### src/rtl/senha_pkg.sv
// Shared types and constants for the lock PIN verifier.
// pin_from_pac flattens a legacy 4-digit packet into the pin_in packing.
package senha_pkg;

  localparam int DIGIT_W = 4;

  typedef enum logic {
    LIVRE,
    BLOQUEIO
  } estado_bloq_t;

  typedef struct packed {
    logic [DIGIT_W-1:0] d4;
    logic [DIGIT_W-1:0] d3;
    logic [DIGIT_W-1:0] d2;
    logic [DIGIT_W-1:0] d1;
  } pinPac_t;

  function automatic logic [4*DIGIT_W-1:0] pin_from_pac(input pinPac_t pac);
    return {pac.d4, pac.d3, pac.d2, pac.d1};
  endfunction

endpackage

### src/rtl/verificador_senha_bloqueio_comparador_pin.sv
// Combinational PIN comparator: master hit, any-user hit, and the
// lowest-index matching enabled slot.
module comparador_pin
  import senha_pkg::*;
#(
  parameter  int N_DIGITS = 4,
  parameter  int N_PINS   = 4,
  localparam int PIN_W    = DIGIT_W * N_DIGITS,
  localparam int IDX_W    = (N_PINS > 1) ? $clog2(N_PINS) : 1
) (
  input  logic [PIN_W-1:0]        pin_in,
  input  logic [PIN_W-1:0]        master_pin,
  input  logic [PIN_W*N_PINS-1:0] user_pins,
  input  logic [N_PINS-1:0]       user_en,
  output logic                    hit_master,
  output logic                    hit_user,
  output logic [IDX_W-1:0]        idx
);

  assign hit_master = (pin_in == master_pin);

  // Scan from the top slot down so the lowest matching index is the last write.
  always_comb begin
    hit_user = 1'b0;
    idx      = '0;
    for (int k = N_PINS - 1; k >= 0; k--) begin
      if (user_en[k] && (user_pins[k*PIN_W +: PIN_W] == pin_in)) begin
        hit_user = 1'b1;
        idx      = IDX_W'(k);
      end
    end
  end

endmodule

### src/rtl/verificador_senha_bloqueio.sv
// PIN verifier with consecutive-failure counting and timed lockout.
// Each submission yields exactly one registered result pulse one cycle later.
module verificador_senha_bloqueio
  import senha_pkg::*;
#(
  parameter  int N_DIGITS        = 4,
  parameter  int N_PINS          = 4,
  parameter  int MAX_TENTATIVAS  = 3,
  parameter  int T_BLOQUEIO      = 1000,
  parameter  int MASTER_OVERRIDE = 1,
  localparam int PIN_W           = DIGIT_W * N_DIGITS,
  localparam int IDX_W           = (N_PINS > 1) ? $clog2(N_PINS) : 1,
  localparam int TENT_W          = $clog2(MAX_TENTATIVAS + 1),
  localparam int TIMER_W         = $clog2(T_BLOQUEIO) + 1
) (
  input  logic                    clk,
  input  logic                    rst,
  input  logic [PIN_W-1:0]        pin_in,
  input  logic                    pin_valid,
  input  logic [PIN_W-1:0]        master_pin,
  input  logic [PIN_W*N_PINS-1:0] user_pins,
  input  logic [N_PINS-1:0]       user_en,
  output logic                    senha_fail,
  output logic                    senha_padrao,
  output logic                    senha_master,
  output logic                    senha_ignorada,
  output logic [IDX_W-1:0]        pin_idx,
  output logic                    bloqueado,
  output logic [TENT_W-1:0]       tentativas
);

  logic               hitMaster;
  logic               hitUser;
  logic [IDX_W-1:0]   hitIdx;
  logic               tentLast_d;
  estado_bloq_t       estado_q;
  logic [TIMER_W-1:0] timer_q;
  logic [TENT_W-1:0]  tent_q;
  logic [IDX_W-1:0]   idx_q;
  logic               bloq_q;

  comparador_pin #(
    .N_DIGITS(N_DIGITS),
    .N_PINS  (N_PINS)
  ) u_comparador (
    .pin_in    (pin_in),
    .master_pin(master_pin),
    .user_pins (user_pins),
    .user_en   (user_en),
    .hit_master(hitMaster),
    .hit_user  (hitUser),
    .idx       (hitIdx)
  );

  assign tentLast_d = ((int'(tent_q) + 1) >= MAX_TENTATIVAS);

  always_ff @(posedge clk or posedge rst) begin
    if (rst) begin
      estado_q       <= LIVRE;
      timer_q        <= '0;
      tent_q         <= '0;
      idx_q          <= '0;
      bloq_q         <= 1'b0;
      senha_fail     <= 1'b0;
      senha_padrao   <= 1'b0;
      senha_master   <= 1'b0;
      senha_ignorada <= 1'b0;
    end else begin
      senha_fail     <= 1'b0;
      senha_padrao   <= 1'b0;
      senha_master   <= 1'b0;
      senha_ignorada <= 1'b0;
      case (estado_q)
        LIVRE: begin
          if (pin_valid) begin
            if (hitMaster) begin
              senha_master <= 1'b1;
              tent_q       <= '0;
            end else if (hitUser) begin
              senha_padrao <= 1'b1;
              idx_q        <= hitIdx;
              tent_q       <= '0;
            end else begin
              senha_fail <= 1'b1;
              if (tentLast_d) begin
                tent_q   <= TENT_W'(MAX_TENTATIVAS);
                bloq_q   <= 1'b1;
                timer_q  <= TIMER_W'(T_BLOQUEIO - 1);
                estado_q <= BLOQUEIO;
              end else begin
                tent_q <= tent_q + TENT_W'(1);
              end
            end
          end
        end
        BLOQUEIO: begin
          // Override wins over expiry; otherwise the timer runs regardless of submissions.
          if (pin_valid && (MASTER_OVERRIDE != 0) && hitMaster) begin
            senha_master <= 1'b1;
            estado_q     <= LIVRE;
            bloq_q       <= 1'b0;
            tent_q       <= '0;
            timer_q      <= '0;
          end else begin
            if (pin_valid) senha_ignorada <= 1'b1;
            if (timer_q == '0) begin
              estado_q <= LIVRE;
              bloq_q   <= 1'b0;
              tent_q   <= '0;
            end else begin
              timer_q <= timer_q - TIMER_W'(1);
            end
          end
        end
        default: estado_q <= LIVRE;
      endcase
    end
  end

  assign pin_idx    = idx_q;
  assign bloqueado  = bloq_q;
  assign tentativas = tent_q;

endmodule

### config.mk
export PLATFORM = ihp-sg13g2
export DESIGN_NAME = verificador_senha_bloqueio
export DESIGN_NICKNAME = d
export VERILOG_FILES = /design/src/rtl/senha_pkg.sv /design/src/rtl/verificador_senha_bloqueio_comparador_pin.sv /design/src/rtl/verificador_senha_bloqueio.sv
export SDC_FILE = /design/constraint.sdc
export NUM_CORES = 1
export LEC_CHECK = 0
export BUFFER_PORTS_ARGS = -buffer_cell sg13g2_buf_2
export CORE_ASPECT_RATIO = 1.25
export CORE_MARGIN = 35
export CORE_UTILIZATION = 44
export DETAILED_ROUTE_END_ITERATION = 10
export HOLD_SLACK_MARGIN = 0.06
export PLACE_DENSITY = 0.86
export SYNTH_ARGS = -nofsm -noshare
export SYNTH_HDL_FRONTEND = slang
export SYNTH_SLANG_ARGS = --single-unit
### constraint.sdc
create_clock -name clk -period 1.05 [get_ports clk]
set_input_delay 0.0525 -clock clk [delete_from_list [all_inputs] [get_ports clk]]
set_output_delay 0.0525 -clock clk [all_outputs]
set_load 0.005 [all_outputs]
==> impl_summary.log, run 1 <==
[metrics] proportion of netlist area held by the largest area contributor: 0.294
[metrics] gr usage total: 0.0685
[metrics] placement-stage worst setup slack: -308 ps
[metrics] source-to-sink clock delay at the later pin of the worst-skew pair: ~190 ps
[metrics] height of the die: 170 µm
[metrics] Arrival @ worst endpoint: 1190 ps
[metrics] Area Growth Syn to Fin: 53.9%
[metrics] number of max-cap violations: 0
[metrics] wire length of the first global-routing pass: approximately 18000 µm
[metrics] setup repair after global routing missed its margin: true
[metrics] register clock-pin slew on the reported worst setup and hold paths: ~40 ps
[metrics] multi-input gate area in the final layout: about 2500 µm²
[metrics] initial antenna violation count: 0
[metrics] # IOs: 112
[metrics] proportion of total power due to net switching: 0.270
[metrics] CORE AREA: 7530 µm²
[metrics] top fanout value on the critical path: 4
[metrics] worst endpoint required time: 1120 ps
[metrics] remaining number of nets flagged by the antenna check after routing: 0
[metrics] result of the run: finished, violations left
[metrics] setup slack of the worst register-to-register path: -70 ps
[metrics] fillers: 334
[metrics] Area contributors post-synth: sg13g2_dfrbpq_1, sg13g2_xnor2_1, sg13g2_xor2_1, sg13g2_nand4_1, sg13g2_a22oi_1
[metrics] sequential cell fraction of total power: 0.501
[metrics] max-fanout violation count: 0
[metrics] Syn Std Cell Area: 3500 µm²
[metrics] leakage dissipation: 180 nW
[metrics] final cycle utilization of the critical path: 1.07
[metrics] Post-Route WL: approximately 13000 µm
[metrics] core occupancy in the finished layout: 0.716
[metrics] post-route clock skew: 1.75 ps
[metrics] warnings from Yosys: 1
[metrics] relative slew slack: 0.911
[metrics] Pre-antenna DRT Iters: 4
[metrics] DRC: 0
[metrics] fraction of layout cells with a size suffix above 1: 0.368
[metrics] DRC marker count from the first detailed-route iteration: 196
[metrics] type of the tightest min-delay check: in -> reg
[metrics] antenna fix cells: 0
[metrics] buffer depth of the longest clock path: 2
[metrics] pin count of the biggest net entering global routing: 9
[metrics] H-tree Lvls: 2
[metrics] proportion of synthesized chip area in sequential cells: 0.294
[metrics] starting utilization of the core area: 0.465
[metrics] post-DR vias/cell: 5.86
[metrics] Final Hold Viols: 0
[metrics] half-perimeter wire length of the detailed placement result: 11500 µm
[metrics] largest voltage drop on the vdd net: 4.81 mV
[metrics] Internal Dissipation: between 2 and 2.5 mW
[metrics] worst path setup slack after routing: -72.4 ps
[metrics] Max Freq: 891 MHz
[metrics] global placement routability congestion: between 0.6 and 0.7
[metrics] full die area: 25400 µm²
[metrics] TritonCTS buffer count: 5
[metrics] most used flip-flop cell after synthesis: sg13g2_dfrbpq_1
[metrics] fraction of power consumed by combinational cells: 0.373
[metrics] portion of total power attributed to the clock network: 0.126
[metrics] count of cell types in the netlist: 30
[metrics] start-to-end type of the worst setup path: reg -> reg
[metrics] number of flip-flops and latches in the synthesized netlist: 21
[metrics] TritonCTS clock tree: done
[metrics] buffer cell driving the clock tree root: sg13g2_buf_4
[metrics] Wirelength per Cell: ~32 µm
[metrics] average footprint of a synthesized cell: ~15 µm²
[metrics] IO buf count: 111
[metrics] ratio of total power to cell area: 535 nW/µm²
[metrics] Max Slew Vio Count: 0
[metrics] Worst Setup End Kind: flip-flop
[metrics] global route total overflow: 0
[metrics] Critical Path Source Type: flip-flop
[metrics] Post-CTS Hold Fix Bufs: 0
[metrics] number of placement rows: 25
[metrics] sinks on the clock net: 21
[metrics] net switching power of the design: 779 µW
[metrics] Post-Syn Nets: approximately 340
[metrics] endpoints failing setup: 12
[metrics] final worst path period need: 1120 ps
[metrics] number of nets in the final layout: 518
[metrics] violations in the final reports: negative setup slack
[metrics] overall via count from detail_route: 2436
[metrics] width of the die: 150 µm
[metrics] post-layout total power: 2.89 mW
[metrics] area leader, netlist: sg13g2_dfrbpq_1
[metrics] num tapcells: 0
[metrics] number of global-route vias before repair: 2333
[metrics] Post-Syn Instances: 234
[metrics] storage element area: 1030 µm²
[metrics] slew at the pin closest to its max-slew limit: ~220 ps
==> cells in the mapped netlist, types with 2 or more instances <==
cell / instances
sg13g2_or3_1: 2
sg13g2_nand2b_1: 2
sg13g2_and3_1: 2
sg13g2_a21o_1: 3
sg13g2_or4_1: 2
sg13g2_nand3_1: 13
sg13g2_inv_1: 9
sg13g2_xnor2_1: 65
sg13g2_xor2_1: 16
sg13g2_o21ai_1: 14
sg13g2_nor3_1: 4
sg13g2_nand4_1: 14
sg13g2_nor2_1: 11
sg13g2_nor4_1: 6
sg13g2_and4_2: 2
sg13g2_a22oi_1: 13
sg13g2_nor4_2: 2
sg13g2_nand2_1: 8
sg13g2_and2_1: 7
sg13g2_dfrbpq_1: 21
sg13g2_a21oi_1: 7
sg13g2_nor2b_1: 3
==> registers in the layout (all words and copies together), names as in the netlist <==
| name | cells |
|---|---|
| senha_padrao | 1 |
| pin_idx | 2 |
| timer_q | 11 |
| senha_master | 1 |
| tentativas | 2 |
| estado_q | 1 |
| bloqueado | 1 |
| senha_fail | 1 |
| senha_ignorada | 1 |
==> final cells by class <==
cell class / count / area share
flip-flops and latches: 21 / 0.191
inverters: 10 / 0.0108
clock buffers: 5 / 0.0135
multi-input cells: 199 / 0.459
repair buffers: 178 / 0.323
clock inverters: 3 / 0.00303
==> cells in the final DEF (no fill, tap or decap), drive strengths merged <==
| cell | Yosys | final |
|---|---|---|
| buf | 4 | 183 |
| xnor2 | 65 | 65 |
| dfrbpq | 21 | 21 |
| xor2 | 16 | 16 |
| o21ai | 14 | 14 |
| nand4 | 14 | 14 |
| nand3 | 13 | 13 |
| a22oi | 13 | 13 |
| inv | 10 | 13 |
| nor2 | 11 | 11 |
| nor4 | 8 | 8 |
| nand2 | 8 | 8 |
| and2 | 7 | 7 |
| a21oi | 7 | 7 |
| nor3 | 4 | 4 |
| a21o | 3 | 3 |
| and4 | 3 | 3 |
| nor2b | 3 | 3 |
| or4 | 2 | 2 |
| or3 | 2 | 2 |
| and3 | 2 | 2 |
| nand2b | 2 | 2 |
| or2 | 1 | 1 |
| mux2 | 1 | 1 |
==> cells by family after synthesis <==
kind of cell    synth area share
mux                      0.00518
compound gates             0.106
flops                      0.294
buf+inv                   0.0316
xor+xnor                   0.336
simple gates               0.228
==> worst max-delay path, cell delays in order (launching register included) <==
cell	delay (ps)
sg13g2_dfrbpq_1	180
sg13g2_or4_1	260
sg13g2_or3_1	170
sg13g2_nor2_2	90
sg13g2_a22oi_1	100
sg13g2_o21ai_1	110
sg13g2_nand3_1	90
==> per-layer routing <==
metal	vias to the layer above	track usage	wire, µm
Metal1	1203	-	-
Metal2	1122	0.168	6750
Metal3	111	0.109	5850
Metal4	0	0.00316	844
Metal5	-	0	0
==> power groups by stage <==
stage / clock, mW / combinational (mW) / sequential (mW)
2_1_floorplan: 0 / 0.492 / 1.46
3_3_place_gp: 0 / 0.922 / 1.45
3_5_place_dp: 0 / 0.969 / 1.46
4_1_cts: 0.371 / 1.04 / 1.45
5_1_grt: 0.411 / 1.17 / 1.46
6_report: 0.365 / 1.08 / 1.45
==> metrics by stage <==
stage | cell area (µm²) | setup TNS (ps) | hold slack [ps] | cells
finish | 5390 | -362 | 64.8 | 416
global route | 5390 | -1170 | 69.4 | 416
CTS | 5210 | -227 | 60.8 | 413
detailed placement | 4950 | -4840 | 267 | 399
global placement | 4950 | -3940 | 268 | 399
floorplan | 3510 | -10.4 | 166 | 234
==> worst paths after layout <==
kind	start	end	cells past startpoint
min in group asynchronous	rst	timer_q[9]	2
hold / removal	pin_valid	senha_ignorada	3
setup / recovery	timer_q[1]	timer_q[8]	6
max in group asynchronous	rst	pin_idx[1]	3
hold reg to reg	pin_idx[1]	pin_idx[1]	2
setup reg to reg	timer_q[1]	timer_q[8]	6
==> timing repair <==
| action | CTS | global route |
|---|---|---|
| endpoints found under the setup margin | 18 | 19 |
| resized for setup | 22 | 19 |
| pin swaps | 13 | 14 |
| setup buffers | 6 | 3 |
No activity file was read; power rests on OpenSTA's default activity.
==> run 2: changes to the inputs <==
PLACE_DENSITY = 0.79   (was 0.86)
==> run 2 against run 1 <==
  * The flow still finishes with violations (negative setup slack)
  * Sequential cell count did not move
  * Die area did not move
  * Critical path depth rose by 2
  * Hold slack improved by 73 ps
  * Setup slack improved by 40 ps
  * Clock skew rose by 3.2 ps
  * Highest routed layer is now Metal5
==> impl_summary.log, run 2 (synthesis results as in run 1) <==
[metrics] number of placement rows: 25 (unchanged)
[metrics] Pre-antenna DRT Iters: 4 (unchanged)
[metrics] register clock-pin slew on the reported worst setup and hold paths: 40 ps (about the same)
[metrics] ratio of total power to cell area: 531 nW/µm² (-0.74%)
[metrics] IO buf count: 111 (unchanged)
[metrics] Wirelength per Cell: 32.1 µm (-0.63%)
[metrics] DRC marker count from the first detailed-route iteration: 186 (-5.1%)
[metrics] num tapcells: 0 (unchanged)
[metrics] portion of total power attributed to the clock network: 0.123 (-0.003)
[metrics] Critical Path Source Type: primary input
[metrics] initial antenna violation count: 0 (unchanged)
[metrics] H-tree Lvls: 2 (unchanged)
[metrics] final worst path period need: 1080 ps (-40.1 ps)
[metrics] slew at the pin closest to its max-slew limit: 222 ps (+0.372 ps)
[metrics] Worst Setup End Kind: flip-flop
[metrics] setup slack of the worst register-to-register path: -20 ps (+50 ps)
[metrics] sinks on the clock net: 21 (unchanged)
[metrics] largest incremental delay on the critical path: 220 ps (-40 ps)
[metrics] CORE AREA: 7530 µm² (unchanged)
[metrics] # IOs: 112 (unchanged)
[metrics] DRC: 0 (unchanged)
[metrics] net switching power of the design: 784 µW (+0.57%)
[metrics] worst endpoint required time: 1110 ps (about the same)
[metrics] Final Hold Viols: 0 (unchanged)
[metrics] buffer cell driving the clock tree root: sg13g2_buf_4
[metrics] largest voltage drop on the vdd net: 4.71 mV (-2.1%)
[metrics] post-DR vias/cell: 5.78 (-1.2%)
[metrics] most used cells in the layout excluding fill and tap cells: sg13g2_buf_2, sg13g2_xnor2_1, sg13g2_buf_1
[metrics] pin count of the biggest net entering global routing: 9 (unchanged)
[metrics] Post-CTS Hold Fix Bufs: 0 (unchanged)
[metrics] storage element area: 1030 µm² (+0.18%)
[metrics] gr usage total: 0.0669 (-0.00168)
[metrics] max-fanout violation count: 0 (unchanged)
[metrics] most frequent standard cell in the layout excluding fill and tap cells: sg13g2_buf_2
[metrics] number of max-cap violations: 0 (unchanged)
[metrics] violations in the final reports: negative setup slack
[metrics] Post-Route WL: 13600 µm (+1.0%)
[metrics] Buf/Inv on CP: 2 (+2)
[metrics] placement-stage worst setup slack: -285 ps (+23.5 ps)
[metrics] global placement routability congestion: 0.632 (-0.55%)
[metrics] fillers: 338 (+1.2%)
[metrics] family with the most delay on the worst path: simple AND/OR/NAND/NOR gates
[metrics] Max Freq: 924 MHz (+3.7%)
[metrics] slowest cell on the critical path: sg13g2_nand4_1
[metrics] worst path setup slack after routing: -32.3 ps (+40.1 ps)
[metrics] global route total overflow: 0 (unchanged)
[metrics] half-perimeter wire length of the detailed placement result: 11300 µm (-1.5%)
[metrics] start-to-end type of the worst setup path: in -> reg
[metrics] endpoints failing setup: 12 (unchanged)
[metrics] starting utilization of the core area: 0.465 (unchanged)
[metrics] TritonCTS clock tree: done
[metrics] proportion of total power due to net switching: 0.268 (-0.00256)
[metrics] top fanout value on the critical path: 7 (+3)
[metrics] multi-input gate area in the final layout: 2460 µm² (-0.44%)
[metrics] Internal Dissipation: 2.15 mW (+1.9%)
[metrics] overall via count from detail_route: 2447 (+0.45%)
[metrics] source-to-sink clock delay at the later pin of the worst-skew pair: 190 ps (about the same)
[metrics] leakage dissipation: 175 nW (-3.0%)
[metrics] TritonCTS buffer count: 5 (unchanged)
[metrics] post-route clock skew: 4.99 ps (+3.24 ps)
[metrics] relative slew slack: 0.911 (about the same)
[metrics] max reg flops: 11 (unchanged)
[metrics] fraction of layout cells with a size suffix above 1: 0.369 (+0.00101)
[metrics] core occupancy in the finished layout: 0.732 (+0.0164)
[metrics] cell repeated most along the worst path: sg13g2_nand4_1
[metrics] final cycle utilization of the critical path: 1.03 (-0.0382)
[metrics] type of the tightest min-delay check: in -> reg
[metrics] buffer depth of the longest clock path: 2 (unchanged)
[metrics] result of the run: finished, violations left
[metrics] register bank with the most flops: timer_q
[metrics] width of the die: 150 µm (unchanged)
[metrics] Area Growth Syn to Fin: 57.5%
[metrics] setup repair after global routing missed its margin: true
[metrics] number of global-route vias before repair: 2445 (+4.8%)
[metrics] Arrival @ worst endpoint: 1150 ps (-40 ps)
[metrics] height of the die: 170 µm (unchanged)
[metrics] Max Slew Vio Count: 0 (unchanged)
[metrics] number of nets in the final layout: 525 (+1.4%)
[metrics] antenna fix cells: 0 (unchanged)
[metrics] remaining number of nets flagged by the antenna check after routing: 0 (unchanged)
[metrics] full die area: 25400 µm² (unchanged)
[metrics] fraction of power consumed by combinational cells: 0.385 (+0.012)
[metrics] worst-path cell chain: buf_2 -> xnor2_1 -> nand4_1 -> nor4_2 -> a22oi_1 -> nand4_1 -> buf_8 -> nand3_1
[metrics] wire length of the first global-routing pass: 18200 µm (-0.67%)
[metrics] sequential cell fraction of total power: 0.492 (-0.009)
==> run 2: cell count changes in the layout (fill, tap and decap cells not counted), moves of 2 or more <==
cell	change
sg13g2_buf_4	+2
sg13g2_buf_8	+7
sg13g2_nor2_1	+2
sg13g2_nor2_2	-2
sg13g2_buf_2	-5
sg13g2_buf_1	+4
==> run 2: final cells by class <==
type,count,area share
clock buffer,5,0.0132
inverter,10,0.0105
timing repair buffer,185,0.340
clock inverter,3,0.00296
sequential,21,0.187
multi-input combinational,199,0.447
==> run 2: worst register-to-register path, stage delays in order (launching register included) <==
cell and delay (ps):
sg13g2_dfrbpq_2 190, sg13g2_or4_1 210, sg13g2_buf_4 90, sg13g2_nor3_2 100, sg13g2_buf_2 110, sg13g2_nor2_2 40
sg13g2_buf_4 90, sg13g2_nor2_1 50, sg13g2_a22oi_1 70
==> run 2: metrics by stage <==
stage          cells  TNS (ps)  power [mW]  hold WS [ps]  cell area (µm²)
5_1_grt          423     -1100        3.08           152             5510
3_3_place_gp     408     -4250        2.41           280             5010
4_1_cts          419      -151        2.85           123             5250
6_report         423      -169        2.93           137             5510
3_5_place_dp     408     -4770        2.45           280             5010
2_1_floorplan    234     -10.4        1.95           166             3510
==> run 2: path summary, 6_finish.rpt <==
check                      startpoint  cells past startpoint             end
hold / removal              pin_valid                      4  senha_ignorada
hold reg to reg            pin_idx[0]                      2      pin_idx[0]
min in group asynchronous         rst                      2    senha_master
setup / recovery            pin_in[9]                      8      timer_q[2]
setup reg to reg           timer_q[2]                      8      timer_q[0]
max in group asynchronous         rst                      3      timer_q[1]
==> run 2: repair_timing <==
action / CTS / global route
pin swaps: 24 / 39
resized for setup: 17 / 32
setup buffers: 5 / 5
endpoints found under the setup margin: 16 / 19
==> run 2: metal layers <==
layer   track usage  wire (µm)
Metal2        0.155       6660
Metal3        0.115       6160
Metal4      0.00123        691
Metal5            0         72
==> run 2: power groups by stage <==
| stage | clock (mW) | combinational (mW) | sequential [mW] |
|---|---|---|---|
| 2_1_floorplan | 0 | 0.492 | 1.46 |
| 3_3_place_gp | 0 | 0.965 | 1.45 |
| 3_5_place_dp | 0 | 1.00 | 1.45 |
| 4_1_cts | 0.369 | 1.05 | 1.44 |
| 5_1_grt | 0.402 | 1.22 | 1.46 |
| 6_report | 0.361 | 1.13 | 1.44 |
